**src/rtl/muldiv_pkg.sv**
```systemverilog
// Shared types and constants for the HI/LO multiply/divide sequencer.
// Latency: n/a (types only).
// Backpressure: n/a.
package muldiv_pkg;

    localparam int          MULDIV_ITER = 32;
    localparam logic [31:0] DIV0_QUOT   = 32'hFFFF_FFFF;

    typedef enum logic [2:0] {
        OP_MTHI  = 3'b000,
        OP_MTLO  = 3'b001,
        OP_MULT  = 3'b010,
        OP_MULTU = 3'b011,
        OP_DIV   = 3'b100,
        OP_DIVU  = 3'b101,
        OP_RSV6  = 3'b110,
        OP_RSV7  = 3'b111
    } muldiv_op_e;

    typedef enum logic [1:0] {
        ST_IDLE,
        ST_MUL,
        ST_DIV,
        ST_FIX
    } muldiv_state_e;

    typedef enum logic {
        STEP_MUL,
        STEP_DIV
    } muldiv_step_e;

endpackage

```
**src/rtl/muldiv_if.sv**
```systemverilog
// Issue/result bundle between the execute stage and the HI/LO sequencer.
// Latency: n/a (wires only).
// Backpressure: requester holds start until busy is observed low.
interface muldiv_if
    import muldiv_pkg::*;
#(
    parameter int WIDTH = 32
) ();

    logic             start;
    muldiv_op_e       op;
    logic [WIDTH-1:0] rs_val;
    logic [WIDTH-1:0] rt_val;
    logic             flush;
    logic             busy;
    logic             done;
    logic [WIDTH-1:0] hi;
    logic [WIDTH-1:0] lo;

    modport master (
        output start, op, rs_val, rt_val, flush,
        input  busy, done, hi, lo
    );

    modport slave (
        input  start, op, rs_val, rt_val, flush,
        output busy, done, hi, lo
    );

endinterface

```
**src/rtl/muldiv_step.sv**
```systemverilog
// One shift-add multiply or restoring-divide iteration on a {upper, lower} accumulator.
// Latency: combinational.
// Backpressure: none.
module muldiv_step
    import muldiv_pkg::*;
#(
    parameter int WIDTH = 32
) (
    input  muldiv_step_e       mode,
    input  logic [2*WIDTH-1:0] acc,
    input  logic [WIDTH-1:0]   operand,
    output logic [2*WIDTH-1:0] acc_next
);

    logic [WIDTH-1:0] upper;
    logic [WIDTH-1:0] lower;
    logic [WIDTH:0]   sum;
    logic [WIDTH:0]   part;
    logic [WIDTH:0]   diff;

    assign upper = acc[2*WIDTH-1:WIDTH];
    assign lower = acc[WIDTH-1:0];
    assign sum   = {1'b0, upper} + {1'b0, operand};
    assign part  = {upper, lower[WIDTH-1]};
    assign diff  = part - {1'b0, operand};

    // Divide: remainder < divisor keeps a successful subtract below 2^WIDTH, so bit WIDTH is the borrow.
    always_comb begin
        acc_next = acc;
        if (mode == STEP_MUL) begin
            acc_next = lower[0] ? {sum, lower[WIDTH-1:1]} : {1'b0, upper, lower[WIDTH-1:1]};
        end else begin
            acc_next = diff[WIDTH] ? {part[WIDTH-1:0], lower[WIDTH-2:0], 1'b0}
                                   : {diff[WIDTH-1:0], lower[WIDTH-2:0], 1'b1};
        end
    end

endmodule

```
**src/rtl/muldiv_sequencer.sv**
```systemverilog
// Owns HI/LO; runs MULT/MULTU/DIV/DIVU as 32 iterations plus a sign-fix cycle, MTHI/MTLO in one edge.
// Latency: 33 busy cycles then done pulse; MTHI/MTLO/reserved done one cycle after accept.
// Backpressure: start ignored while busy; flush aborts without commit.
module muldiv_sequencer
    import muldiv_pkg::*;
#(
    parameter int WIDTH = 32
) (
    input  logic    clk,
    input  logic    reset,
    muldiv_if.slave bus
);

    localparam logic [4:0] LAST_ITER = 5'(MULDIV_ITER - 1);

    muldiv_state_e      state_q, state_d;
    muldiv_step_e       step_mode;
    logic [2*WIDTH-1:0] acc_q, step_acc, prod;
    logic [WIDTH-1:0]   opnd_q, rs_mag, rt_mag, quot, rem, hi_q, lo_q;
    logic [4:0]         cnt_q;
    logic               neg_res_q, neg_rem_q, div0_q, is_div_q;
    logic               busy_q, done_q;
    logic               accept, is_mul_op, is_div_op, is_signed, rs_neg, rt_neg;

    assign is_mul_op = (bus.op == OP_MULT) || (bus.op == OP_MULTU);
    assign is_div_op = (bus.op == OP_DIV)  || (bus.op == OP_DIVU);
    assign is_signed = (bus.op == OP_MULT) || (bus.op == OP_DIV);
    assign accept    = bus.start && !bus.flush && (state_q == ST_IDLE);

    assign rs_neg = is_signed && bus.rs_val[WIDTH-1];
    assign rt_neg = is_signed && bus.rt_val[WIDTH-1];
    assign rs_mag = rs_neg ? -bus.rs_val : bus.rs_val;
    assign rt_mag = rt_neg ? -bus.rt_val : bus.rt_val;

    assign step_mode = (state_q == ST_DIV) ? STEP_DIV : STEP_MUL;

    muldiv_step #(.WIDTH(WIDTH)) u_step (
        .mode     (step_mode),
        .acc      (acc_q),
        .operand  (opnd_q),
        .acc_next (step_acc)
    );

    // Divide by zero leaves the dividend magnitude as remainder; re-signing it restores the raw rs_val.
    assign prod = neg_res_q ? -acc_q : acc_q;
    assign quot = div0_q ? DIV0_QUOT
                         : (neg_res_q ? -acc_q[WIDTH-1:0] : acc_q[WIDTH-1:0]);
    assign rem  = neg_rem_q ? -acc_q[2*WIDTH-1:WIDTH] : acc_q[2*WIDTH-1:WIDTH];

    always_ff @(posedge clk or negedge reset) begin
        if (!reset) begin
            state_q <= ST_IDLE;
        end else begin
            state_q <= state_d;
        end
    end

    always_comb begin
        state_d = state_q;
        case (state_q)
            ST_IDLE: begin
                if (accept) begin
                    if (is_mul_op) begin
                        state_d = ST_MUL;
                    end else if (is_div_op) begin
                        state_d = ST_DIV;
                    end
                end
            end
            ST_MUL, ST_DIV: begin
                if (cnt_q == LAST_ITER) begin
                    state_d = ST_FIX;
                end
            end
            ST_FIX:  state_d = ST_IDLE;
            default: state_d = ST_IDLE;
        endcase
        if (bus.flush) begin
            state_d = ST_IDLE;
        end
    end

    always_ff @(posedge clk or negedge reset) begin
        if (!reset) begin
            acc_q     <= '0;
            opnd_q    <= '0;
            cnt_q     <= '0;
            neg_res_q <= 1'b0;
            neg_rem_q <= 1'b0;
            div0_q    <= 1'b0;
            is_div_q  <= 1'b0;
            hi_q      <= '0;
            lo_q      <= '0;
            busy_q    <= 1'b0;
            done_q    <= 1'b0;
        end else begin
            busy_q <= (state_d != ST_IDLE);
            done_q <= 1'b0;
            if (accept) begin
                cnt_q     <= '0;
                neg_res_q <= rs_neg ^ rt_neg;
                neg_rem_q <= rs_neg;
                div0_q    <= is_div_op && (bus.rt_val == '0);
                is_div_q  <= is_div_op;
                if (is_div_op) begin
                    acc_q  <= {{WIDTH{1'b0}}, rs_mag};
                    opnd_q <= rt_mag;
                end else begin
                    acc_q  <= {{WIDTH{1'b0}}, rt_mag};
                    opnd_q <= rs_mag;
                end
                if (bus.op == OP_MTHI) begin
                    hi_q <= bus.rs_val;
                end
                if (bus.op == OP_MTLO) begin
                    lo_q <= bus.rs_val;
                end
                if (!is_mul_op && !is_div_op) begin
                    done_q <= 1'b1;
                end
            end else if ((state_q == ST_MUL) || (state_q == ST_DIV)) begin
                acc_q <= step_acc;
                cnt_q <= cnt_q + 1'b1;
            end else if ((state_q == ST_FIX) && !bus.flush) begin
                if (is_div_q) begin
                    hi_q <= rem;
                    lo_q <= quot;
                end else begin
                    hi_q <= prod[2*WIDTH-1:WIDTH];
                    lo_q <= prod[WIDTH-1:0];
                end
                done_q <= 1'b1;
            end
        end
    end

    assign bus.busy = busy_q;
    assign bus.done = done_q;
    assign bus.hi   = hi_q;
    assign bus.lo   = lo_q;

endmodule

```
**src/flat_wrapper.sv**
```systemverilog
// flat-port wrapper written by rule: the top's interface ports become plain ports
module muldiv_sequencer_flat import muldiv_pkg::*;
#(
    parameter int WIDTH = 32
)
  (clk, reset, bus_start, bus_op, bus_rs_val, bus_rt_val, bus_flush, bus_busy, bus_done, bus_hi, bus_lo);
  muldiv_if #(.WIDTH(WIDTH)) bus_i ();
  input  logic clk;
  input  logic reset;
  input wire logic [$bits(bus_i.start)-1:0] bus_start;
  input wire logic [$bits(bus_i.op)-1:0] bus_op;
  input wire logic [$bits(bus_i.rs_val)-1:0] bus_rs_val;
  input wire logic [$bits(bus_i.rt_val)-1:0] bus_rt_val;
  input wire logic [$bits(bus_i.flush)-1:0] bus_flush;
  output wire logic [$bits(bus_i.busy)-1:0] bus_busy;
  output wire logic [$bits(bus_i.done)-1:0] bus_done;
  output wire logic [$bits(bus_i.hi)-1:0] bus_hi;
  output wire logic [$bits(bus_i.lo)-1:0] bus_lo;
  assign bus_i.start = bus_start;
  assign bus_i.op = bus_op;
  assign bus_i.rs_val = bus_rs_val;
  assign bus_i.rt_val = bus_rt_val;
  assign bus_i.flush = bus_flush;
  assign bus_busy = bus_i.busy;
  assign bus_done = bus_i.done;
  assign bus_hi = bus_i.hi;
  assign bus_lo = bus_i.lo;
  muldiv_sequencer #(.WIDTH(WIDTH)) u_core (.clk(clk), .reset(reset), .bus(bus_i));
endmodule
```
**config.mk**
```make
export PLATFORM = ihp-sg13g2
export DESIGN_NAME = muldiv_sequencer_flat
export DESIGN_NICKNAME = d
export VERILOG_FILES = /design/src/rtl/muldiv_pkg.sv /design/src/rtl/muldiv_if.sv /design/src/rtl/muldiv_step.sv /design/src/rtl/muldiv_sequencer.sv /design/src/flat_wrapper.sv
export SDC_FILE = /design/constraint.sdc
export NUM_CORES = 1
export LEC_CHECK = 0
export BUFFER_PORTS_ARGS = -buffer_cell sg13g2_buf_2
export CAP_MARGIN = 15
export CORE_ASPECT_RATIO = 1.4
export CORE_MARGIN = 25
export CORE_UTILIZATION = 65
export CTS_BUF_LIST = sg13g2_buf_8
export DETAILED_ROUTE_END_ITERATION = 12
export PLACE_DENSITY = 0.95
export SLEW_MARGIN = 40
export SYNTH_ARGS = -nofsm -noshare
export SYNTH_HDL_FRONTEND = slang
export SYNTH_SLANG_ARGS = --single-unit
```
**constraint.sdc**
```tcl
create_clock -name clk -period 5.7 [get_ports clk]
set_input_delay 0.855 -clock clk [delete_from_list [all_inputs] [get_ports clk]]
set_output_delay 0.855 -clock clk [all_outputs]
set_load 0.01 [all_outputs]
```
**ihp-sg13g2_excerpts/config.mk**
```make
# Some lines of ihp-sg13g2/config.mk
# The design's config.mk overrides what is set with ?=.
export DONT_USE_CELLS += \
sg13g2_lgcp_1 \
sg13g2_sighold \
sg13g2_slgcp_1 \
sg13g2_dfrbp_2
export IO_PLACER_V ?= Metal2
export IO_PLACER_H ?= Metal3
export CORE_MARGIN ?= 17.5
export PLACE_DENSITY ?= 0.65
export MIN_ROUTING_LAYER    ?= Metal2
export MAX_ROUTING_LAYER    ?= Metal5
```
**ihp-sg13g2_excerpts/tech.lef**
```lef
# Some lines of ihp-sg13g2/lef/sg13g2_tech.lef
LAYER Metal2
  TYPE ROUTING ;
  DIRECTION VERTICAL ;
  PITCH 0.48 ;
  WIDTH 0.20 ;
END Metal2
LAYER Metal3
  TYPE ROUTING ;
  DIRECTION HORIZONTAL ;
  PITCH 0.42 ;
  WIDTH 0.20 ;
END Metal3
LAYER Metal4
  TYPE ROUTING ;
  DIRECTION VERTICAL ;
  PITCH 0.48 ;
  WIDTH 0.20 ;
END Metal4
LAYER Metal5
  TYPE ROUTING ;
  DIRECTION HORIZONTAL ;
  PITCH 0.42 ;
  WIDTH 0.20 ;
END Metal5
# Some lines of ihp-sg13g2/lef/sg13g2_stdcell.lef
SITE CoreSite
  CLASS CORE ;
  SIZE 0.48 BY 3.78 ;
END CoreSite
```
**ihp-sg13g2_excerpts/setRC.tcl**
```tcl
# Some lines of ihp-sg13g2/setRC.tcl
# Resistance in kohm and capacitance in pF, per um of wire. Final timing uses extracted values instead.
set_layer_rc -layer Metal2 -resistance 2.53519E-03 -capacitance 1.69121E-04
set_layer_rc -layer Metal3 -resistance 1.54329E-03 -capacitance 1.82832E-04
set_layer_rc -layer Metal4 -resistance 6.31424E-04 -capacitance 1.66454E-04
set_layer_rc -layer Metal5 -resistance 6.84051E-04 -capacitance 8.57431E-05
set_wire_rc -signal -resistance 2.07259E-03 -capacitance 1.73072E-04
set_wire_rc -clock -resistance 2.48603E-03 -capacitance 1.44812E-04
```
**ihp-sg13g2_excerpts/cells.lib**
```liberty
/* An excerpt, not the whole library; the values are those that the flow read. It holds, for a
   selection of cell families, the type with the most total area after synthesis (run 1). Some cells
   of the worst setup path after synthesis (run 1) are included. Delay tables are given for some
   arcs of that path, cut to the rows and columns near its slews and loads. The other tables are
   samples, cut to their first index points. Everything else is left out. */
/* ihp-sg13g2/lib/sg13g2_stdcell_typ_1p20V_25C.lib */
library (sg13g2_stdcell_typ_1p20V_25C) {
  delay_model : table_lookup;
  capacitive_load_unit (1,pf);
  leakage_power_unit : "1pW";
  time_unit : "1ns";
  voltage_unit : "1V";
  input_threshold_pct_fall : 50;
  input_threshold_pct_rise : 50;
  nom_temperature : 25;
  nom_voltage : 1.2;
  output_threshold_pct_fall : 50;
  output_threshold_pct_rise : 50;
  slew_lower_threshold_pct_fall : 20;
  slew_lower_threshold_pct_rise : 20;
  slew_upper_threshold_pct_fall : 80;
  slew_upper_threshold_pct_rise : 80;
  operating_conditions (sg13g2_stdcell_typ_1p20V_25C) {
    process : 1;
    temperature : 25;
    voltage : 1.2;
  }
  lu_table_template (TIMING_DELAY_7x7ds1) {
    variable_1 : input_net_transition;
    variable_2 : total_output_net_capacitance;
  }
  power_lut_template (passive_POWER_7x1ds1) {
    variable_1 : input_transition_time;
  }
  cell (sg13g2_and4_1) {
    area : 14.5152;
    pin (X) {
      direction : "output";
      function : "(A*B*C*D)";
      timing () {
        related_pin : "C";
        timing_sense : positive_unate;
        timing_type : combinational;
        cell_rise (TIMING_DELAY_7x7ds1) {
          index_1 ("0.174, 0.3294");
          index_2 ("0.001, 0.0234, 0.039");
          values ( \
            "0.185561, 0.270213, 0.315775", \
            "0.219531, 0.307341, 0.353256" \
          );
        }
      }
    }
    pin (A) {
      direction : "input";
      capacitance : 0.00236977;
      rise_capacitance : 0.0023564;
      fall_capacitance : 0.00238314;
    }
    pin (B) {
      direction : "input";
      capacitance : 0.00249579;
      rise_capacitance : 0.00253026;
      fall_capacitance : 0.00246131;
    }
    pin (C) {
      direction : "input";
      capacitance : 0.00249119;
      rise_capacitance : 0.00253497;
      fall_capacitance : 0.00244741;
    }
    pin (D) {
      direction : "input";
      capacitance : 0.00249915;
      rise_capacitance : 0.00255237;
      fall_capacitance : 0.00244592;
    }
  }
  cell (sg13g2_buf_1) {
    area : 7.2576;
    cell_leakage_power : 110.317;
    pin (X) {
      direction : "output";
      function : "A";
      timing () {
        related_pin : "A";
        timing_sense : positive_unate;
        timing_type : combinational;
        cell_fall (TIMING_DELAY_7x7ds1) {
          index_1 ("0.0186, 0.0966, 0.174");
          index_2 ("0.001, 0.0234");
          values ( \
            "0.0526983, 0.107891", \
            "0.0854813, 0.142136", \
            "0.105421, 0.163464" \
          );
        }
      }
    }
    pin (A) {
      direction : "input";
      capacitance : 0.00226339;
      rise_capacitance : 0.00229273;
      fall_capacitance : 0.00223405;
    }
  }
  cell (sg13g2_dfrbpq_1) {
    area : 48.9888;
    cell_leakage_power : 510.516;
    pin (Q) {
      direction : "output";
      function : "IQ";
    }
    pin (CLK) {
      direction : "input";
      capacitance : 0.00276968;
      rise_capacitance : 0.00296935;
      fall_capacitance : 0.00253673;
      internal_power () {
        rise_power (passive_POWER_7x1ds1) {
          index_1 ("0.0186, 0.0966");
          values ( \
            "0.0110468, 0.0106605" \
          );
        }
      }
    }
    pin (D) {
      direction : "input";
      capacitance : 0.00141962;
      rise_capacitance : 0.00140953;
      fall_capacitance : 0.00142972;
    }
    pin (RESET_B) {
      direction : "input";
      capacitance : 0.00508666;
      rise_capacitance : 0.00509659;
      fall_capacitance : 0.00507838;
    }
    ff (IQ,IQN) {
      clear : "RESET_B'";
      clocked_on : "CLK";
      next_state : "D";
    }
  }
  cell (sg13g2_mux2_1) {
    area : 18.144;
    pin (X) {
      direction : "output";
      function : "(!S*A0)+(S*A1)";
      timing () {
        related_pin : "A1";
        timing_sense : positive_unate;
        timing_type : combinational;
        cell_fall (TIMING_DELAY_7x7ds1) {
          index_1 ("0.0186, 0.0966");
          index_2 ("0.001, 0.0234");
          values ( \
            "0.0969935, 0.171768", \
            "0.128675, 0.204437" \
          );
        }
      }
    }
    pin (A0) {
      direction : "input";
      capacitance : 0.00278055;
      rise_capacitance : 0.00282301;
      fall_capacitance : 0.00273808;
    }
    pin (A1) {
      direction : "input";
      capacitance : 0.00288461;
      rise_capacitance : 0.0029269;
      fall_capacitance : 0.00284232;
    }
    pin (S) {
      direction : "input";
      capacitance : 0.00505031;
      rise_capacitance : 0.00509659;
      fall_capacitance : 0.00500403;
    }
  }
  cell (sg13g2_nand2_1) {
    area : 7.2576;
    pin (Y) {
      direction : "output";
      function : "!(A*B)";
      timing () {
        related_pin : "B";
        timing_sense : negative_unate;
        timing_type : combinational;
        cell_fall (TIMING_DELAY_7x7ds1) {
          index_1 ("0.0186, 0.0966");
          index_2 ("0.001, 0.0234, 0.039");
          values ( \
            "0.0350609, 0.128175, 0.191859", \
            "0.0596944, 0.16506, 0.229528" \
          );
        }
      }
    }
    pin (A) {
      direction : "input";
      capacitance : 0.00288593;
      rise_capacitance : 0.00292764;
      fall_capacitance : 0.00284422;
    }
    pin (B) {
      direction : "input";
      capacitance : 0.00297812;
      rise_capacitance : 0.00309603;
      fall_capacitance : 0.0028602;
    }
  }
  cell (sg13g2_nor3_1) {
    area : 9.072;
    pin (Y) {
      direction : "output";
      function : "!(A+B+C)";
      timing () {
        related_pin : "C";
        timing_sense : negative_unate;
        timing_type : combinational;
        cell_rise (TIMING_DELAY_7x7ds1) {
          index_1 ("0.0186, 0.0966, 0.174");
          index_2 ("0.001, 0.0234");
          values ( \
            "0.05497, 0.255903", \
            "0.079928, 0.28532", \
            "0.0963977, 0.315647" \
          );
        }
      }
    }
    pin (A) {
      direction : "input";
      capacitance : 0.00301098;
      rise_capacitance : 0.00297013;
      fall_capacitance : 0.00305182;
    }
    pin (B) {
      direction : "input";
      capacitance : 0.00302226;
      rise_capacitance : 0.00301265;
      fall_capacitance : 0.00303188;
    }
    pin (C) {
      direction : "input";
      capacitance : 0.00289876;
      rise_capacitance : 0.00297618;
      fall_capacitance : 0.00282134;
    }
  }
  cell (sg13g2_o21ai_1) {
    area : 9.072;
    cell_leakage_power : 126.64;
    pin (Y) {
      direction : "output";
      function : "!((A1+A2)*B1)";
    }
    pin (A1) {
      direction : "input";
      capacitance : 0.00337155;
      rise_capacitance : 0.00346418;
      fall_capacitance : 0.00327892;
    }
    pin (A2) {
      direction : "input";
      capacitance : 0.0033406;
      rise_capacitance : 0.00352754;
      fall_capacitance : 0.00315366;
    }
    pin (B1) {
      direction : "input";
      capacitance : 0.00320963;
      rise_capacitance : 0.00329962;
      fall_capacitance : 0.00311964;
    }
  }
  cell (sg13g2_or4_1) {
    area : 14.5152;
    pin (X) {
      direction : "output";
      function : "(A+B+C+D)";
      timing () {
        related_pin : "D";
        timing_sense : positive_unate;
        timing_type : combinational;
        cell_fall (TIMING_DELAY_7x7ds1) {
          index_1 ("0.0186, 0.0966");
          index_2 ("0.001, 0.0234");
          values ( \
            "0.140717, 0.227439", \
            "0.166576, 0.253652" \
          );
        }
      }
    }
    pin (A) {
      direction : "input";
      capacitance : 0.00258785;
      rise_capacitance : 0.00260102;
      fall_capacitance : 0.00257468;
    }
    pin (B) {
      direction : "input";
      capacitance : 0.00249715;
      rise_capacitance : 0.00253225;
      fall_capacitance : 0.00246206;
    }
    pin (C) {
      direction : "input";
      capacitance : 0.00246439;
      rise_capacitance : 0.00251537;
      fall_capacitance : 0.00241342;
    }
    pin (D) {
      direction : "input";
      capacitance : 0.00238229;
      rise_capacitance : 0.00248657;
      fall_capacitance : 0.00227801;
    }
  }
  cell (sg13g2_xnor2_1) {
    area : 14.5152;
    cell_leakage_power : 194.767;
    pin (Y) {
      direction : "output";
      function : "!(A^B)";
    }
    pin (A) {
      direction : "input";
      capacitance : 0.00562179;
      rise_capacitance : 0.00565498;
      fall_capacitance : 0.0055886;
    }
    pin (B) {
      direction : "input";
      capacitance : 0.00508831;
      rise_capacitance : 0.00510961;
      fall_capacitance : 0.00506701;
    }
  }
}
```
== After elaboration in Yosys (flattened, before gate mapping) ==
Cells that the tools add are included.
Storage, ports and cells
  output and inout port bits: 66
  register bits: 173
Cells by class
  mux-type cells: 36
  add/sub/neg operators: 8
  bitwise logic cells: 1
  reductions and logical operators: 23
  eq/ne operators: 12
Operators with widths (number)
  $mux W32: 17
  $mux W64: 6
  $neg A32 Y32: 4
  $neg A64 Y64: 1
  $add A32 B32 Y33: 1
  $sub A33 B32 Y33: 1
  $logic_not A32 Y1: 1
  $mux W2: 5
  $mux W5: 2
  $logic_and A1 B1 Y1: 7
  $eq A3 B2 Y1 const B: 2
  $eq A3 B3 Y1 const B: 2
  $pmux W2 S3: 1
  $reduce_and A3 Y1: 2
  $reduce_bool A2 Y1: 3
  $add A5 B1 Y5 const B: 1
  $eq A5 B5 Y1 const B: 1
  $mux W1: 5
  $eq A2 B2 Y1 const B: 2
  $logic_or A1 B1 Y1: 4
  $ne A2 B2 Y1 const B: 2
  $eq A3 B1 Y1 const B: 1
  $logic_not A1 Y1: 3
  $logic_not A3 Y1: 1
  other kinds (5): 5

== Depth between registers and ports, before layout ==
Gate-level depths: netlist (run 1).
  depth in word-level cells: 8
  mapped depth: 21
  depth with buffers taken out: 15

== By module ==
Synthesis (run 1) repeated with hierarchy kept, for this count alone.
Unflattened totals
  cells, all modules: 2219
  area total of the unflattened synthesis: 29441.6 um^2
Modules (own cells, without submodules)
  muldiv_sequencer: times used 1, area each 20894.3 um^2, cells an instance 1412
  muldiv_step: times used 1, area each 8547.3 um^2, cells an instance 807

== Worst setup path after synthesis (run 1) ==
No wires, ideal clock.
  kind: input-to-reg
  start: input port bus_rt_val[1]
  end: register u_core.acc_q[31]
  buffers on the path: 5
  stages on the path: 20
  arrival time: 3099 ps
  data required time: 5572 ps
  setup slack: 2473 ps
  setup time: 128 ps
  cell sequence: buf_2 > nor4_1 > and4_1 > buf_1 > nand4_1 > nor2_2 > nand4_1 > buf_1 > or4_1 > buf_1 > nor3_1 > nand2b_1 > nor2_2 > nand3b_1 > or3_1 > buf_1 > o21ai_1 > nand2_1 > mux2_1 > o21ai_1
Between the ends
  cells in the longest elaborated chain, start to end: 4
RTL lines
  from (decl): RTL line flat_wrapper.sv:13  | input wire logic [$bits(bus_i.rt_val)-1:0] bus_rt_val;
  $neg A32 Y32: RTL line muldiv_sequencer.sv:33  | assign rt_mag = rt_neg ? -bus.rt_val : bus.rt_val;
  $mux W32: RTL line muldiv_sequencer.sv:33
  $mux W32: RTL line muldiv_sequencer.sv:105  | if (is_div_op) begin
  $mux W64: RTL line muldiv_sequencer.sv:99  | if (accept) begin
  to (signal assigned): RTL line muldiv_sequencer.sv:106  | acc_q <= {{WIDTH{1'b0}}, rs_mag};
  to (signal assigned): RTL line muldiv_sequencer.sv:109  | acc_q <= {{WIDTH{1'b0}}, rt_mag};
  to (signal assigned): RTL line muldiv_sequencer.sv:122  | acc_q <= step_acc;
  to (decl): RTL line muldiv_sequencer.sv:18  | logic [2*WIDTH-1:0] acc_q, step_acc, prod;
No other way between the ends.
A chain may end at the register's enable or synchronous reset.

== Worst setup path in the final report (run 1) ==
  start: register u_core.acc_q[0]
  end: register u_core.hi_q[31] (netlist: u_core.bus.hi[31])
Between the ends
  cells in the longest elaborated chain, start to end: 6
RTL lines
  $neg A64 Y64: RTL line muldiv_sequencer.sv:45  | assign prod = neg_res_q ? -acc_q : acc_q;
  $mux W64: RTL line muldiv_sequencer.sv:45
  $mux W32: RTL line muldiv_sequencer.sv:125  | if (is_div_q) begin
  $mux W32: RTL line muldiv_sequencer.sv:124  | end else if ((state_q == ST_FIX) && !bus.flush) begin
  $mux W32: RTL line muldiv_sequencer.sv:121  | end else if ((state_q == ST_MUL) || (state_q == ST_DIV)) begin
  $mux W32: RTL line muldiv_sequencer.sv:99
  to (signal assigned): RTL line muldiv_sequencer.sv:113  | hi_q <= bus.rs_val;
  to (signal assigned): RTL line muldiv_sequencer.sv:126  | hi_q <= rem;
  to (signal assigned): RTL line muldiv_sequencer.sv:129  | hi_q <= prod[2*WIDTH-1:WIDTH];
  to (decl): RTL line muldiv_sequencer.sv:19  | logic [WIDTH-1:0] opnd_q, rs_mag, rt_mag, quot, rem, hi_q, lo_q;
No other way between the ends. The select of a mux whose other input is x is not followed.

== Use of the excerpt's cells after synthesis (run 1) ==
Instances and area
  dfrbpq_1: number 173, total area 8475.1 um^2
  xnor2_1: number 165, total area 2395.0 um^2
  o21ai_1: number 227, total area 2059.3 um^2
  buf_1: number 248, total area 1799.9 um^2
  nand2_1: number 208, total area 1509.6 um^2
  mux2_1: number 75, total area 1360.8 um^2
  nor3_1: number 41, total area 372.0 um^2
  and4_1: number 6, total area 87.1 um^2
  or4_1: number 5, total area 72.6 um^2
  other types (28): number 948, total area 9362.2 um^2
  all cells: number 2096, total area 27493.5 um^2

== Worst setup path after synthesis (run 1), arc by arc ==
No wires, ideal clock.
Launch
  kind: input-to-reg
  arrival at the input port: 0.8550 ns
Arcs
  buf_2: pins A -> X, edges fall -> fall, input slew 0.0000 ns, fanout 4, output load 0.0150 pF, cell delay 0.0712 ns
  nor4_1: pins A -> Y, edges fall -> rise, input slew 0.0355 ns, fanout 3, output load 0.0081 pF, cell delay 0.2062 ns
  and4_1: pins C -> X, edges rise -> rise, input slew 0.1960 ns, fanout 1, output load 0.0023 pF, cell delay 0.1953 ns
  buf_1: pins A -> X, edges rise -> rise, input slew 0.0384 ns, fanout 4, output load 0.0123 pF, cell delay 0.0914 ns
  nand4_1: pins B -> Y, edges rise -> fall, input slew 0.0602 ns, fanout 2, output load 0.0083 pF, cell delay 0.1442 ns
  nor2_2: pins B -> Y, edges fall -> rise, input slew 0.1301 ns, fanout 5, output load 0.0148 pF, cell delay 0.1110 ns
  nand4_1: pins C -> Y, edges rise -> fall, input slew 0.0949 ns, fanout 1, output load 0.0022 pF, cell delay 0.1143 ns
  buf_1: pins A -> X, edges fall -> fall, input slew 0.0688 ns, fanout 4, output load 0.0111 pF, cell delay 0.0991 ns
  or4_1: pins D -> X, edges fall -> fall, input slew 0.0450 ns, fanout 1, output load 0.0022 pF, cell delay 0.1543 ns
  buf_1: pins A -> X, edges fall -> fall, input slew 0.0396 ns, fanout 3, output load 0.0085 pF, cell delay 0.0800 ns
  nor3_1: pins C -> Y, edges fall -> rise, input slew 0.0366 ns, fanout 2, output load 0.0061 pF, cell delay 0.1071 ns
  nand2b_1: pins B -> Y, edges rise -> fall, input slew 0.1174 ns, fanout 2, output load 0.0083 pF, cell delay 0.1014 ns
  nor2_2: pins B -> Y, edges fall -> rise, input slew 0.0709 ns, fanout 4, output load 0.0123 pF, cell delay 0.0838 ns
  nand3b_1: pins C -> Y, edges rise -> fall, input slew 0.0758 ns, fanout 3, output load 0.0079 pF, cell delay 0.1220 ns
  or3_1: pins C -> X, edges fall -> fall, input slew 0.0956 ns, fanout 1, output load 0.0022 pF, cell delay 0.1451 ns
  buf_1: pins A -> X, edges fall -> fall, input slew 0.0326 ns, fanout 3, output load 0.0088 pF, cell delay 0.0778 ns
  o21ai_1: pins A2 -> Y, edges fall -> rise, input slew 0.0373 ns, fanout 1, output load 0.0031 pF, cell delay 0.0805 ns
  nand2_1: pins B -> Y, edges rise -> fall, input slew 0.0700 ns, fanout 2, output load 0.0057 pF, cell delay 0.0725 ns
  mux2_1: pins A1 -> X, edges fall -> fall, input slew 0.0546 ns, fanout 1, output load 0.0032 pF, cell delay 0.1188 ns
  o21ai_1: pins A2 -> Y, edges fall -> rise, input slew 0.0364 ns, fanout 1, output load 0.0014 pF, cell delay 0.0681 ns
At the end point
  arrival time: 3.0990 ns
  data required time: 5.5717 ns
  setup slack: 2.4727 ns

==> flow_summary.json, run 1 <==
{
  "drt_iter0_drc": 2273,
  "worst_path_max_delay_cell": "sg13g2_or4_1",
  "number_of_antenna_violating_nets_in_the_routed_design": 0,
  "final_period_minus_worst_setup_slack_ps": 3540,
  "n_antenna_cell": 0,
  "postLayoutCellArea_sq_um": 29300,
  "cts-buffers-inserted": 49,
  "instances_no_fill": 2218,
  "final.setup.worst_slack_ps": 2160,
  "worst_r2r_path_depth": 15,
  "floorplan.io_pins": 137,
  "path_max_fanout": 8,
  "worstSetupPathType": "reg -> reg",
  "dpl.hpwl_um": 55100,
  "cpLargestDelayFamily": "simple AND/OR/NAND/NOR gates",
  "insertion_delay_ps": 320,
  "layout.filler_cells": 1782,
  "num_vias": 16518,
  "dieHeight_um": 293,
  "ys.flop_type": "sg13g2_dfrbpq_1",
  "layout_worst_path_cycle_share_pct": 62.1,
  "post_dp_cell_area_sq_um": 28100,
  "min-delay-path-class": "reg -> reg",
  "post-synth-top-count-cell": "sg13g2_buf_1",
  "outcome": "complete, but fails checks",
  "ys_ff_latch": 173,
  "cts_hold_buffers": 0,
  "critical_path_required_ps": 5870,
  "route.detailed.vias_per_inst": 7.45,
  "yosys-top-cells-count": "sg13g2_buf_1 (248), sg13g2_o21ai_1 (227), sg13g2_nand2_1 (208), sg13g2_nor2_1 (194), sg13g2_dfrbpq_1 (173)",
  "routed_wire_length_per_instance_um": 31.6,
  "syn_nets": 2167,
  "reg2reg_to": "u_core.bus.hi[31]",
  "violations": "max-fanout violations",
  "proportion_of_netlist_area_held_by_the_largest_area_contributor_pct": 30.8,
  "clkSinkCount": 173,
  "grt_antenna_before_repair": 0,
  "hold_end": "u_core.bus.hi[12]",
  "pre_cts_ws_ps": 2140,
  "first_pass_iters": 5,
  "holdPathStages": 2,
  "clock_tree.htree_level_count": 5,
  "yosysSeqAreaShare_pct": 30.8,
  "cts-root-to-sink-buffers": 3,
  "effective_utilization_at_floorplan_pct": 66.6,
  "global_route.usage.total_pct": 13.9,
  "die-width_um": 224,
  "num_rows": 63,
  "proportion_of_layout_cells_with_a_drive_suffix_above_1_pct": 8.88,
  "timing.critical_path.cells": "or4_1 > nor4_2 > nand4_1 > or4_1 > nor3_2 > nand4_1 > a21oi_2 > and4_2 > nand3_1 > nor3_2 > and3_2 > nand3_1 > o21ai_1 > xor2_1 > a221oi_1",
  "skew_final_ps": 9.57,
  "remaining_drc_errors": 0,
  "pwr_density_cell_nw_per_um2": 161,
  "grt_max_degree": 17,
  "critical_path_end_type": "flip-flop",
  "clock_tree_from_tritoncts": "done",
  "timing.fmax_ghz": 0.283,
  "hold_slack_ps": 279,
  "clk_pin_slew_ps": 30,
  "yosysWarnings": 1,
  "timing.hold.worst.start": "u_core.bus.hi[12]",
  "post_synth_inst_count": 2096,
  "cp-start-kind": "flip-flop",
  "timing.setup.tns_ps": 0,
  "r2r_slack_ps": 2160,
  "gr-total-overflow": 0,
  "post_synth_main_area_contributors": "sg13g2_dfrbpq_1 (31%), sg13g2_xnor2_1 (8.7%), sg13g2_o21ai_1 (7.5%)",
  "ctsRootBufferMaster": "sg13g2_buf_8",
  "rr_startpoint": "u_core.acc_q[0]",
  "drv_fanout": 1,
  "critPathBufInv": 0,
  "maxSlewViolCount": 0,
  "synth.largest_area_cell": "sg13g2_dfrbpq_1",
  "worst_slew_pin_tran_ps": 514,
  "dieArea_sq_um": 65700,
  "place_inst": 2156,
  "rsz0062_at_grt": "no",
  "maximum_single_stage_delay_on_the_critical_path_ps": 310,
  "ir_drop_mv": 3.30,
  "finalHoldViolations": 0,
  "portBuffers": 136,
  "ys_types": 37,
  "globalplace.congestion": 0.569,
  "grt_pass1_vias": 14941,
  "postSynthAreaPerCell_sq_um": 13.1,
  "static-leakage-power_nw": 960,
  "detail_route.wirelength_um": 70000,
  "syn_to_final_growth_pct": 6.55,
  "tapCellCount": 0,
  "max_cap_violations": 0,
  "netlist_area_sq_um": 27500,
  "timing.final.setup_violations": 0,
  "cts_setup_buffers": 0,
  "timing.slew.headroom_pct": 79.5,
  "final_nets": 2278,
  "cts_repair_resize_count": 0,
  "placeableCoreArea_sq_um": 41300,
  "cp.arrival_ps": 3700,
  "global_route_wire_length_before_repair_um": 107000
}
-- stage by stage --
step	total power [mW]	utilization, %
2_1_floorplan	3.23	-
3_3_place_gp	3.58	68.0
6_report	4.72	71.0
5_1_grt	4.92	71.0
4_1_cts	4.68	71.0
3_5_place_dp	3.65	68.0
-- tightest hold or removal path, stage by stage, from the launching register on --
cell             delay [ps]
sg13g2_dfrbpq_1         170
sg13g2_nand2_1           40
sg13g2_o21ai_1           40
-- registers in the layout (all words and copies together) (netlist names) --
register / count
u_core.neg_rem_q: 1
u_core.bus.hi: 32
u_core.state_q: 2
u_core.is_div_q: 1
u_core.opnd_q: 32
u_core.bus.busy: 1
u_core.bus.done: 1
u_core.neg_res_q: 1
u_core.acc_q: 64
u_core.div0_q: 1
u_core.bus.lo: 32
u_core.cnt_q: 5
-- power by group --
part           switching (mW)  internal, mW
sequential              0.207          2.04
clock                   0.381         0.636
combinational           0.822         0.625
total                    1.41          3.31
-- cell type report --
| type | count | area (sq um) | area share (%) |
|---|---|---|---|
| Timing Repair Buffer | 326 | 2610 | 8.92 |
| Clock buffer | 49 | 1160 | 3.95 |
| Multi-Input combinational cell | 1583 | 16600 | 56.6 |
| Inverter | 74 | 405 | 1.38 |
| Sequential cell | 173 | 8480 | 28.9 |
| Clock inverter | 13 | 70.8 | 0.242 |
-- per-layer routing --
layer	wire [um]	track usage, %	vias up
Metal1	-	-	7421
Metal2	31500	36.2	7520
Metal3	26000	17.8	1529
Metal4	12300	4.08	48
Metal5	243	0	-
-- cells by family (layout without fill, tap and decap cells) --
| logic type | count (synthesis) | after routing | synth area share (%) |
|---|---|---|---|
| and+or+nand+nor | 758 | 758 | 23.6 |
| AOI/OAI and AO/OA | 511 | 511 | 19.0 |
| buffers and inverters | 340 | 462 | 8.89 |
| xor gates and xnor gates | 238 | 238 | 12.6 |
| DFF | 173 | 173 | 30.8 |
| muxes | 76 | 76 | 5.09 |
-- cell usage in the layout, fill, tap and decap left out, types with 20 or more instances in the layout --
cell	synthesis	layout
sg13g2_o21ai_1	227	227
sg13g2_nand2_1	208	208
sg13g2_nor2_1	194	194
sg13g2_buf_1	248	190
sg13g2_dfrbpq_1	173	173
sg13g2_xnor2_1	165	165
sg13g2_buf_2	9	136
sg13g2_a21oi_1	125	125
sg13g2_inv_1	73	86
sg13g2_mux2_1	75	75
sg13g2_xor2_1	73	73
sg13g2_nand2b_1	61	61
sg13g2_a221oi_1	58	58
sg13g2_nand3_1	51	51
sg13g2_a22oi_1	51	51
sg13g2_a21o_1	49	49
sg13g2_buf_8	3	49
sg13g2_and2_1	45	45
sg13g2_nor3_1	41	41
sg13g2_nor2b_1	37	37
sg13g2_or2_1	23	23
sg13g2_nand3b_1	22	22
sg13g2_nor4_1	20	20
-- worst max-delay path by stage --
stage                      from                 to  slack [ps]  cells past startpoint
2_1_floorplan     bus_rt_val[1]   u_core.acc_q[31]        2470                     20
3_3_place_gp      bus_rt_val[0]   u_core.acc_q[31]        2240                     16
3_5_place_dp      bus_rs_val[2]  u_core.opnd_q[31]        2140                     15
4_1_cts        u_core.acc_q[31]   u_core.acc_q[38]        2280                     17
5_1_grt           bus_rs_val[2]  u_core.opnd_q[31]        1970                     15
6_report        u_core.acc_q[0]  u_core.bus.hi[31]        2160                     15
Power figures use the tool's default switching activity.
==> run 2, diff against run 1 <==
--- a/config.mk
+++ b/config.mk
@@ -5,11 +5,12 @@
 export SDC_FILE = /design/constraint.sdc
 export NUM_CORES = 1
 export LEC_CHECK = 0
+export ABC_AREA = 1
 export BUFFER_PORTS_ARGS = -buffer_cell sg13g2_buf_2
 export CAP_MARGIN = 15
 export CORE_ASPECT_RATIO = 1.4
 export CORE_MARGIN = 25
-export CORE_UTILIZATION = 65
+export CORE_UTILIZATION = 63
 export CTS_BUF_LIST = sg13g2_buf_8
 export DETAILED_ROUTE_END_ITERATION = 12
 export PLACE_DENSITY = 0.95
==> constraint.sdc (replaced) <==
create_clock -name clk -period 3.6 [get_ports clk]
set_input_delay 0.54 -clock clk [delete_from_list [all_inputs] [get_ports clk]]
set_output_delay 0.54 -clock clk [all_outputs]
set_load 0.01 [all_outputs]
==> run 2 against run 1 <==
  * The run ends with max-fanout violations, negative setup slack unresolved
  * Clock power grew 70%
  * Combinational power is 140% higher
  * Die area shrank 0.65%
  * First-iteration DRC count up 85%
  * Clock skew is 18 ps higher
  * Wire length up 56%
  * Global-route usage grew 2.6 points
  * Via count up 40%
  * Critical path depth increased by 26
  * Critical path type unchanged
  * Non-clock buffer count increased by 394
  * Largest cell class unchanged
==> flow_summary.json, run 2 <==
{
  "outcome": "complete, but fails checks",
  "violations": "max-fanout violations, negative setup slack",
  "netlist_area_sq_um": 26400,
  "post_synth_inst_count": 2300,
  "worst_r2r_path_depth": 41,
  "syn_to_final_growth_pct": 23.6,
  "dieHeight_um": 292,
  "cp.arrival_ps": 4610,
  "clock_tree.htree_level_count": 5,
  "worst_path_max_delay_cell": "sg13g2_dfrbpq_2",
  "timing.fmax_ghz": 0.226,
  "insertion_delay_ps": 340,
  "ys_ff_latch": 173,
  "path_max_fanout": 4,
  "final_period_minus_worst_setup_slack_ps": 4430,
  "global_route_wire_length_before_repair_um": 123000,
  "maximum_single_stage_delay_on_the_critical_path_ps": 220,
  "final_nets": 2948,
  "ys.flop_type": "sg13g2_dfrbpq_1",
  "yosysSeqAreaShare_pct": 32.1,
  "power.share.combinational_pct": 39.3,
  "detail_route.wirelength_um": 109000,
  "globalplace.congestion": 0.557,
  "clkSinkCount": 173,
  "layout_worst_path_cycle_share_pct": 123,
  "grt_max_degree": 17,
  "number_of_antenna_violating_nets_in_the_routed_design": 0,
  "synth_comb_area_leader": "simple AND/OR/NAND/NOR gates",
  "dpl.hpwl_um": 56700,
  "critical_path_required_ps": 3780,
  "layout.cells.most_common": "sg13g2_buf_1",
  "reg2reg_to": "u_core.bus.hi[29]",
  "timing.final.setup_violations": 86,
  "remaining_drc_errors": 0,
  "post_synth_and_or_nand_nor_area_fraction_pct": 29.5,
  "cts_hold_buffers": 0,
  "proportion_of_netlist_area_held_by_the_largest_area_contributor_pct": 32.1,
  "cp-start-kind": "flip-flop",
  "power_switching_share_pct": 38.6,
  "rr_startpoint": "u_core.acc_q[1]",
  "synth_compound_gate_area_share_pct": 19.5,
  "sequentialPowerShare_pct": 41.1,
  "first_pass_iters": 9,
  "layout.cells.most_common_list": "sg13g2_buf_1 (545), sg13g2_nand2_1 (429), sg13g2_inv_1 (273), sg13g2_a21oi_1 (227), sg13g2_dfrbpq_1 (167)",
  "proportion_of_layout_cells_with_a_drive_suffix_above_1_pct": 15.7,
  "finalHoldViolations": 0,
  "mux_contribution_to_synthesized_area_pct": 0.137,
  "total_switching_power_mw": 3.41,
  "yosysWarnings": 1,
  "effective_utilization_at_floorplan_pct": 64.4,
  "clock_tree_from_tritoncts": "done",
  "gr-total-overflow": 0,
  "synthXorXnorAreaFrac_pct": 6.59,
  "critical_path_end_type": "flip-flop",
  "route.detailed.vias_per_inst": 8.02,
  "drv_fanout": 1,
  "fin_util_pct": 79.6,
  "cts-root-to-sink-buffers": 3,
  "ir_drop_mv": 6.04,
  "grt_pass1_vias": 17114,
  "max_cap_violations": 0,
  "maxSlewViolCount": 0,
  "critPathLaunch": "u_core.acc_q[1]",
  "syn_nets": 2371,
  "drt_iter0_drc": 4211,
  "floorplan.io_pins": 137,
  "max_flop_register": "u_core.acc_q",
  "timing.slew.headroom_pct": 79.2,
  "post-synth-top-count-cell": "sg13g2_nand2_1",
  "ctsRootBufferMaster": "sg13g2_buf_8",
  "ys_types": 36,
  "pwr_density_cell_nw_per_um2": 271,
  "yosys-top-cells-count": "sg13g2_nand2_1 (504), sg13g2_inv_1 (294), sg13g2_a21oi_1 (255), sg13g2_buf_1 (180), sg13g2_dfrbpq_1 (173)",
  "cts-buffers-inserted": 49,
  "routed_wire_length_per_instance_um": 37.8,
  "dieArea_sq_um": 65200,
  "postSynthAreaPerCell_sq_um": 11.5,
  "metal3_wirelength_um": 36200,
  "metal2Wirelength_um": 36500,
  "post_synth_main_area_contributors": "sg13g2_dfrbpq_1 (32%), sg13g2_nand2_1 (14%), sg13g2_a21oi_1 (8.8%)",
  "path_common_cell": "sg13g2_nor2_2",
  "rsz0062_at_grt": "yes",
  "final.setup.worst_slack_ps": -826,
  "portBuffers": 136,
  "n_antenna_cell": 0,
  "num_vias": 23175,
  "die-width_um": 223,
  "grt_antenna_before_repair": 0,
  "static-leakage-power_nw": 854,
  "flip_flop_count_of_the_largest_register_all_copies_and_words_added": 64,
  "num_rows": 63,
  "global_route.usage.total_pct": 16.5,
  "worstSetupEndpoint": "u_core.bus.hi[29]",
  "power_frac_clock_pct": 19.6,
  "clk_pin_slew_ps": 40,
  "skew_final_ps": 27.6,
  "worst_slew_pin_tran_ps": 521,
  "synth.largest_area_cell": "sg13g2_dfrbpq_1",
  "pre_cts_ws_ps": -295,
  "p_int_mw": 5.43,
  "min-delay-path-class": "reg -> reg",
  "tapCellCount": 0,
  "placeableCoreArea_sq_um": 41000,
  "r2r_slack_ps": -830,
  "wl_metal4_um": 33600,
  "worstSetupPathType": "reg -> reg"
}
-- run 2: through the flow --
step                power [mW]  hold slack [ps]  area (sq um)  cells  setup TNS, ps
floorplan                 5.33              265         26400   2300              0
global placement          6.11              273         28000   2483           -683
detailed placement        6.23              284         28000   2483          -1830
CTS                       7.88              297         30400   2696           -132
global route              9.03              317         32700   2888         -41140
finish                    8.84              300         32700   2888         -35790
-- run 2: final cells by class --
type | instances | area (sq um)
clock inverters | 13 | 70.8
fillers | 1239 | 8360
clock buffers | 49 | 1160
repair buffers | 720 | 5870
inverters | 308 | 1810
flip-flops and latches | 173 | 8490
multi-input cells | 1625 | 15300
-- run 2: how the worst min path moves through the flow --
stage	startpoint	endpoint	slack, ps	cells after the start
after global placement	u_core.cnt_q[2]	u_core.cnt_q[2]	270	2
after CTS	u_core.bus.hi[28]	u_core.bus.hi[28]	300	2
final	u_core.bus.hi[10]	u_core.bus.hi[10]	300	2
after global routing	u_core.bus.hi[11]	u_core.bus.hi[11]	320	2
after detailed placement	u_core.cnt_q[2]	u_core.cnt_q[2]	280	2
after floorplan	u_core.cnt_q[2]	u_core.cnt_q[2]	260	2
-- run 2: cell families (layout without fill, tap and decap cells) --
kind of cell | after synthesis | count (layout)
xor gates and xnor gates | 120 | 120
muxes | 2 | 2
buffers and inverters | 502 | 1090
AOI/OAI and AO/OA | 534 | 534
DFF | 173 | 173
and+or+nand+nor | 969 | 969
-- run 2: layer usage --
| layer | up-vias | part of all wire [%] | GRT usage (%) |
|---|---|---|---|
| Metal5 | - | 2.5 | 0 |
| Metal3 | 4033 | 33 | 21.3 |
| Metal4 | 594 | 31 | 6.39 |
| Metal2 | 9862 | 33 | 41.0 |
| Metal1 | 8686 | - | - |
-- run 2: repair_timing --
| item | 4_1_cts | 5_1_grt |
|---|---|---|
| pin swaps | 9 | 108 |
| gates resized for setup | 9 | 219 |
| setup buffers | 151 | 248 |
| setup endpoints to repair | 14 | 89 |
-- run 2: power by group through the flow --
| stage | Clock [mW] | Combinational (mW) | Sequential [mW] |
|---|---|---|---|
| floorplan | 0 | 1.89 | 3.44 |
| global placement | 0 | 2.57 | 3.54 |
| detailed placement | 0 | 2.67 | 3.56 |
| CTS | 1.61 | 2.73 | 3.55 |
| global route | 1.77 | 3.62 | 3.65 |
| finish | 1.73 | 3.48 | 3.63 |
-- run 2: critical path, delay by kind of cell (launching register included) --
kind | cells | cell delay [ps]
buf+inv | 8 | 480
simple gates | 28 | 3030
compound gates | 5 | 560
flops | 1 | 220
==> run 3, diff against run 2 <==
--- a/config.mk
+++ b/config.mk
@@ -5,7 +5,6 @@
 export SDC_FILE = /design/constraint.sdc
 export NUM_CORES = 1
 export LEC_CHECK = 0
-export ABC_AREA = 1
 export BUFFER_PORTS_ARGS = -buffer_cell sg13g2_buf_2
 export CAP_MARGIN = 15
 export CORE_ASPECT_RATIO = 1.4
==> run 3 against run 2 <==
  * The run ends with max-fanout violations unresolved
  * Clock-buffer cell count did not move
  * Non-clock buffer count shrank 381
  * Total power is 15% lower
  * Combinational power fell by 34%
  * Critical path type unchanged
  * Sequential share of layout area increased by 2.9 points
  * Worst hold slack worse by 11 ps
  * Highest routed layer unchanged
  * Global-route usage decreased by 3.1 points
  * Die area increased by 3.2%
  * First-iteration DRC count is 51% lower
  * Via count down 29%
  * Fmax increased by 25%
  * Flip-flop and latch count is the same
==> flow_summary.json, run 3 (synthesized netlist as in run 1, its figures left out) <==
{
  "dieArea_sq_um": 67300,
  "path_max_fanout": 7,
  "post_dp_cell_area_sq_um": 28100,
  "cp-start-kind": "flip-flop",
  "insertion_delay_ps": 320,
  "global_route_wire_length_before_repair_um": 105000,
  "pwr_density_cell_nw_per_um2": 256,
  "timing.critical_path.cells": "or4_1 > nor4_2 > nand4_1 > or4_1 > nor3_2 > nand4_1 > buf_2 > a21oi_2 > and4_2 > nand3_1 > nor3_2 > and3_2 > nand3_1 > o21ai_1 > xor2_1 > a221oi_1",
  "critical_path_end_type": "flip-flop",
  "layout.cells.most_common_list": "sg13g2_o21ai_1 (227), sg13g2_nand2_1 (208), sg13g2_buf_1 (202), sg13g2_nor2_1 (194), sg13g2_dfrbpq_1 (173)",
  "dieHeight_um": 297,
  "layout.cells.most_common": "sg13g2_o21ai_1",
  "routed_wire_length_per_instance_um": 31.4,
  "worstSetupPathType": "reg -> reg",
  "n_antenna_cell": 0,
  "gr-total-overflow": 0,
  "placeableCoreArea_sq_um": 43200,
  "skew_final_ps": 23.3,
  "cts_repair_resize_count": 0,
  "globalplace.congestion": 0.575,
  "global_route.usage.total_pct": 13.5,
  "cts-root-to-sink-buffers": 3,
  "grt_max_degree": 17,
  "min-delay-path-class": "reg -> reg",
  "clock_tree_from_tritoncts": "done",
  "remaining_drc_errors": 0,
  "outcome": "complete, but fails checks",
  "clk_pin_slew_ps": 30,
  "detail_route.wirelength_um": 70000,
  "first_pass_iters": 5,
  "cts_hold_buffers": 0,
  "grt_antenna_before_repair": 0,
  "flip_flop_count_of_the_largest_register_all_copies_and_words_added": 64,
  "timing.setup.tns_ps": 0,
  "route.detailed.vias_per_inst": 7.39,
  "worst_path_max_delay_cell": "sg13g2_or4_1",
  "max_flop_register": "u_core.acc_q",
  "layout_worst_path_cycle_share_pct": 98.2,
  "critical_path_required_ps": 3750,
  "drv_fanout": 1,
  "clock_tree.htree_level_count": 5,
  "postLayoutCellArea_sq_um": 29400,
  "clkSinkCount": 173,
  "worst_slew_pin_tran_ps": 530,
  "maxSlewViolCount": 0,
  "multiInputGateArea_sq_um": 16600,
  "die-width_um": 227,
  "rsz0062_at_grt": "no",
  "static-leakage-power_nw": 1080,
  "seq_area_sq_um": 8480,
  "timing.fmax_ghz": 0.283,
  "num_vias": 16495,
  "timing.final.setup_violations": 0,
  "floorplan.io_pins": 137,
  "maximum_single_stage_delay_on_the_critical_path_ps": 290,
  "wl_metal4_um": 11100,
  "finalHoldViolations": 0,
  "critPathBufInv": 1,
  "ctsRootBufferMaster": "sg13g2_buf_8",
  "drt_iter0_drc": 2056,
  "metal2Wirelength_um": 32400,
  "cts-buffers-inserted": 49,
  "metal3_wirelength_um": 26300,
  "proportion_of_layout_cells_with_a_drive_suffix_above_1_pct": 8.87,
  "ir_drop_mv": 4.93,
  "grt_pass1_vias": 14744,
  "number_of_antenna_violating_nets_in_the_routed_design": 0,
  "dpl.hpwl_um": 55000,
  "portBuffers": 136,
  "layout.filler_cells": 1916,
  "cpLargestDelayFamily": "simple AND/OR/NAND/NOR gates",
  "max_cap_violations": 0,
  "final_period_minus_worst_setup_slack_ps": 3530,
  "cts_setup_buffers": 0,
  "timing.slew.headroom_pct": 78.8,
  "violations": "max-fanout violations",
  "cp.arrival_ps": 3690,
  "final_nets": 2291,
  "syn_to_final_growth_pct": 6.90,
  "num_rows": 65,
  "effective_utilization_at_floorplan_pct": 63.7,
  "tapCellCount": 0
}
[run 3: cell types whose count changed in the layout (fill, tap and decap cells not counted), moves of 72 or more]
cell	previous run	this run
sg13g2_buf_1	545	202
sg13g2_nand2_1	429	208
sg13g2_inv_1	273	86
sg13g2_a21oi_1	227	125
sg13g2_nand2_2	85	0
sg13g2_nor2_1	119	194
sg13g2_nand3_1	125	51
sg13g2_mux2_1	2	75
sg13g2_xnor2_1	93	165
[run 3: worst paths after layout]
check	endpoint	slack (ps)	cells after the start	start
max	u_core.bus.hi[31]	70	16	u_core.acc_q[1]
min	u_core.bus.hi[12]	290	2	u_core.bus.hi[12]
max reg2reg	u_core.bus.hi[31]	70	16	u_core.acc_q[1]
min reg2reg	u_core.bus.hi[12]	290	2	u_core.bus.hi[12]
max in group asynchronous	u_core.bus.hi[8]	2220	4	reset
min in group asynchronous	u_core.opnd_q[24]	610	2	reset
[run 3: metrics by stage]
step	utilization, %	setup WS (ps)	cells	hold slack, ps	total power [mW]
3_3_place_gp	65.2	414	2167	272	5.69
4_1_cts	68.1	158	2229	289	7.45
2_1_floorplan	-	688	2096	273	5.11
5_1_grt	68.1	15.4	2231	312	7.82
6_report	68.1	66.2	2231	289	7.51
3_5_place_dp	65.2	327	2167	281	5.79
[run 3: cell type report]
type	count	area share [%]
Clock inverter	13	0.241
Multi-Input combinational cell	1583	56.4
Sequential cell	173	28.8
Inverter	74	1.38
Timing Repair Buffer	339	9.22
Clock buffer	49	3.93
[run 3: worst register-to-register path, delay by kind of cell, from the launching register on]
kind	cells	stage delay (ps)
compound gates	3	490
xor+xnor	1	130
buf+inv	1	130
flops	1	240
simple gates	11	2380
[run 3: routing by layer]
layer   part of all wire, %  global-route usage [%]
Metal3                   38                    17.6
Metal5                 0.30                       0
Metal4                   16                    3.18
Metal2                   46                    35.2
[run 3: where the power goes]
group          switching, mW  internal, mW  total (mW)
combinational           1.31         0.993        2.31
sequential             0.321          3.24        3.56
clock                  0.636          1.01        1.65
total                   2.27          5.24        7.51
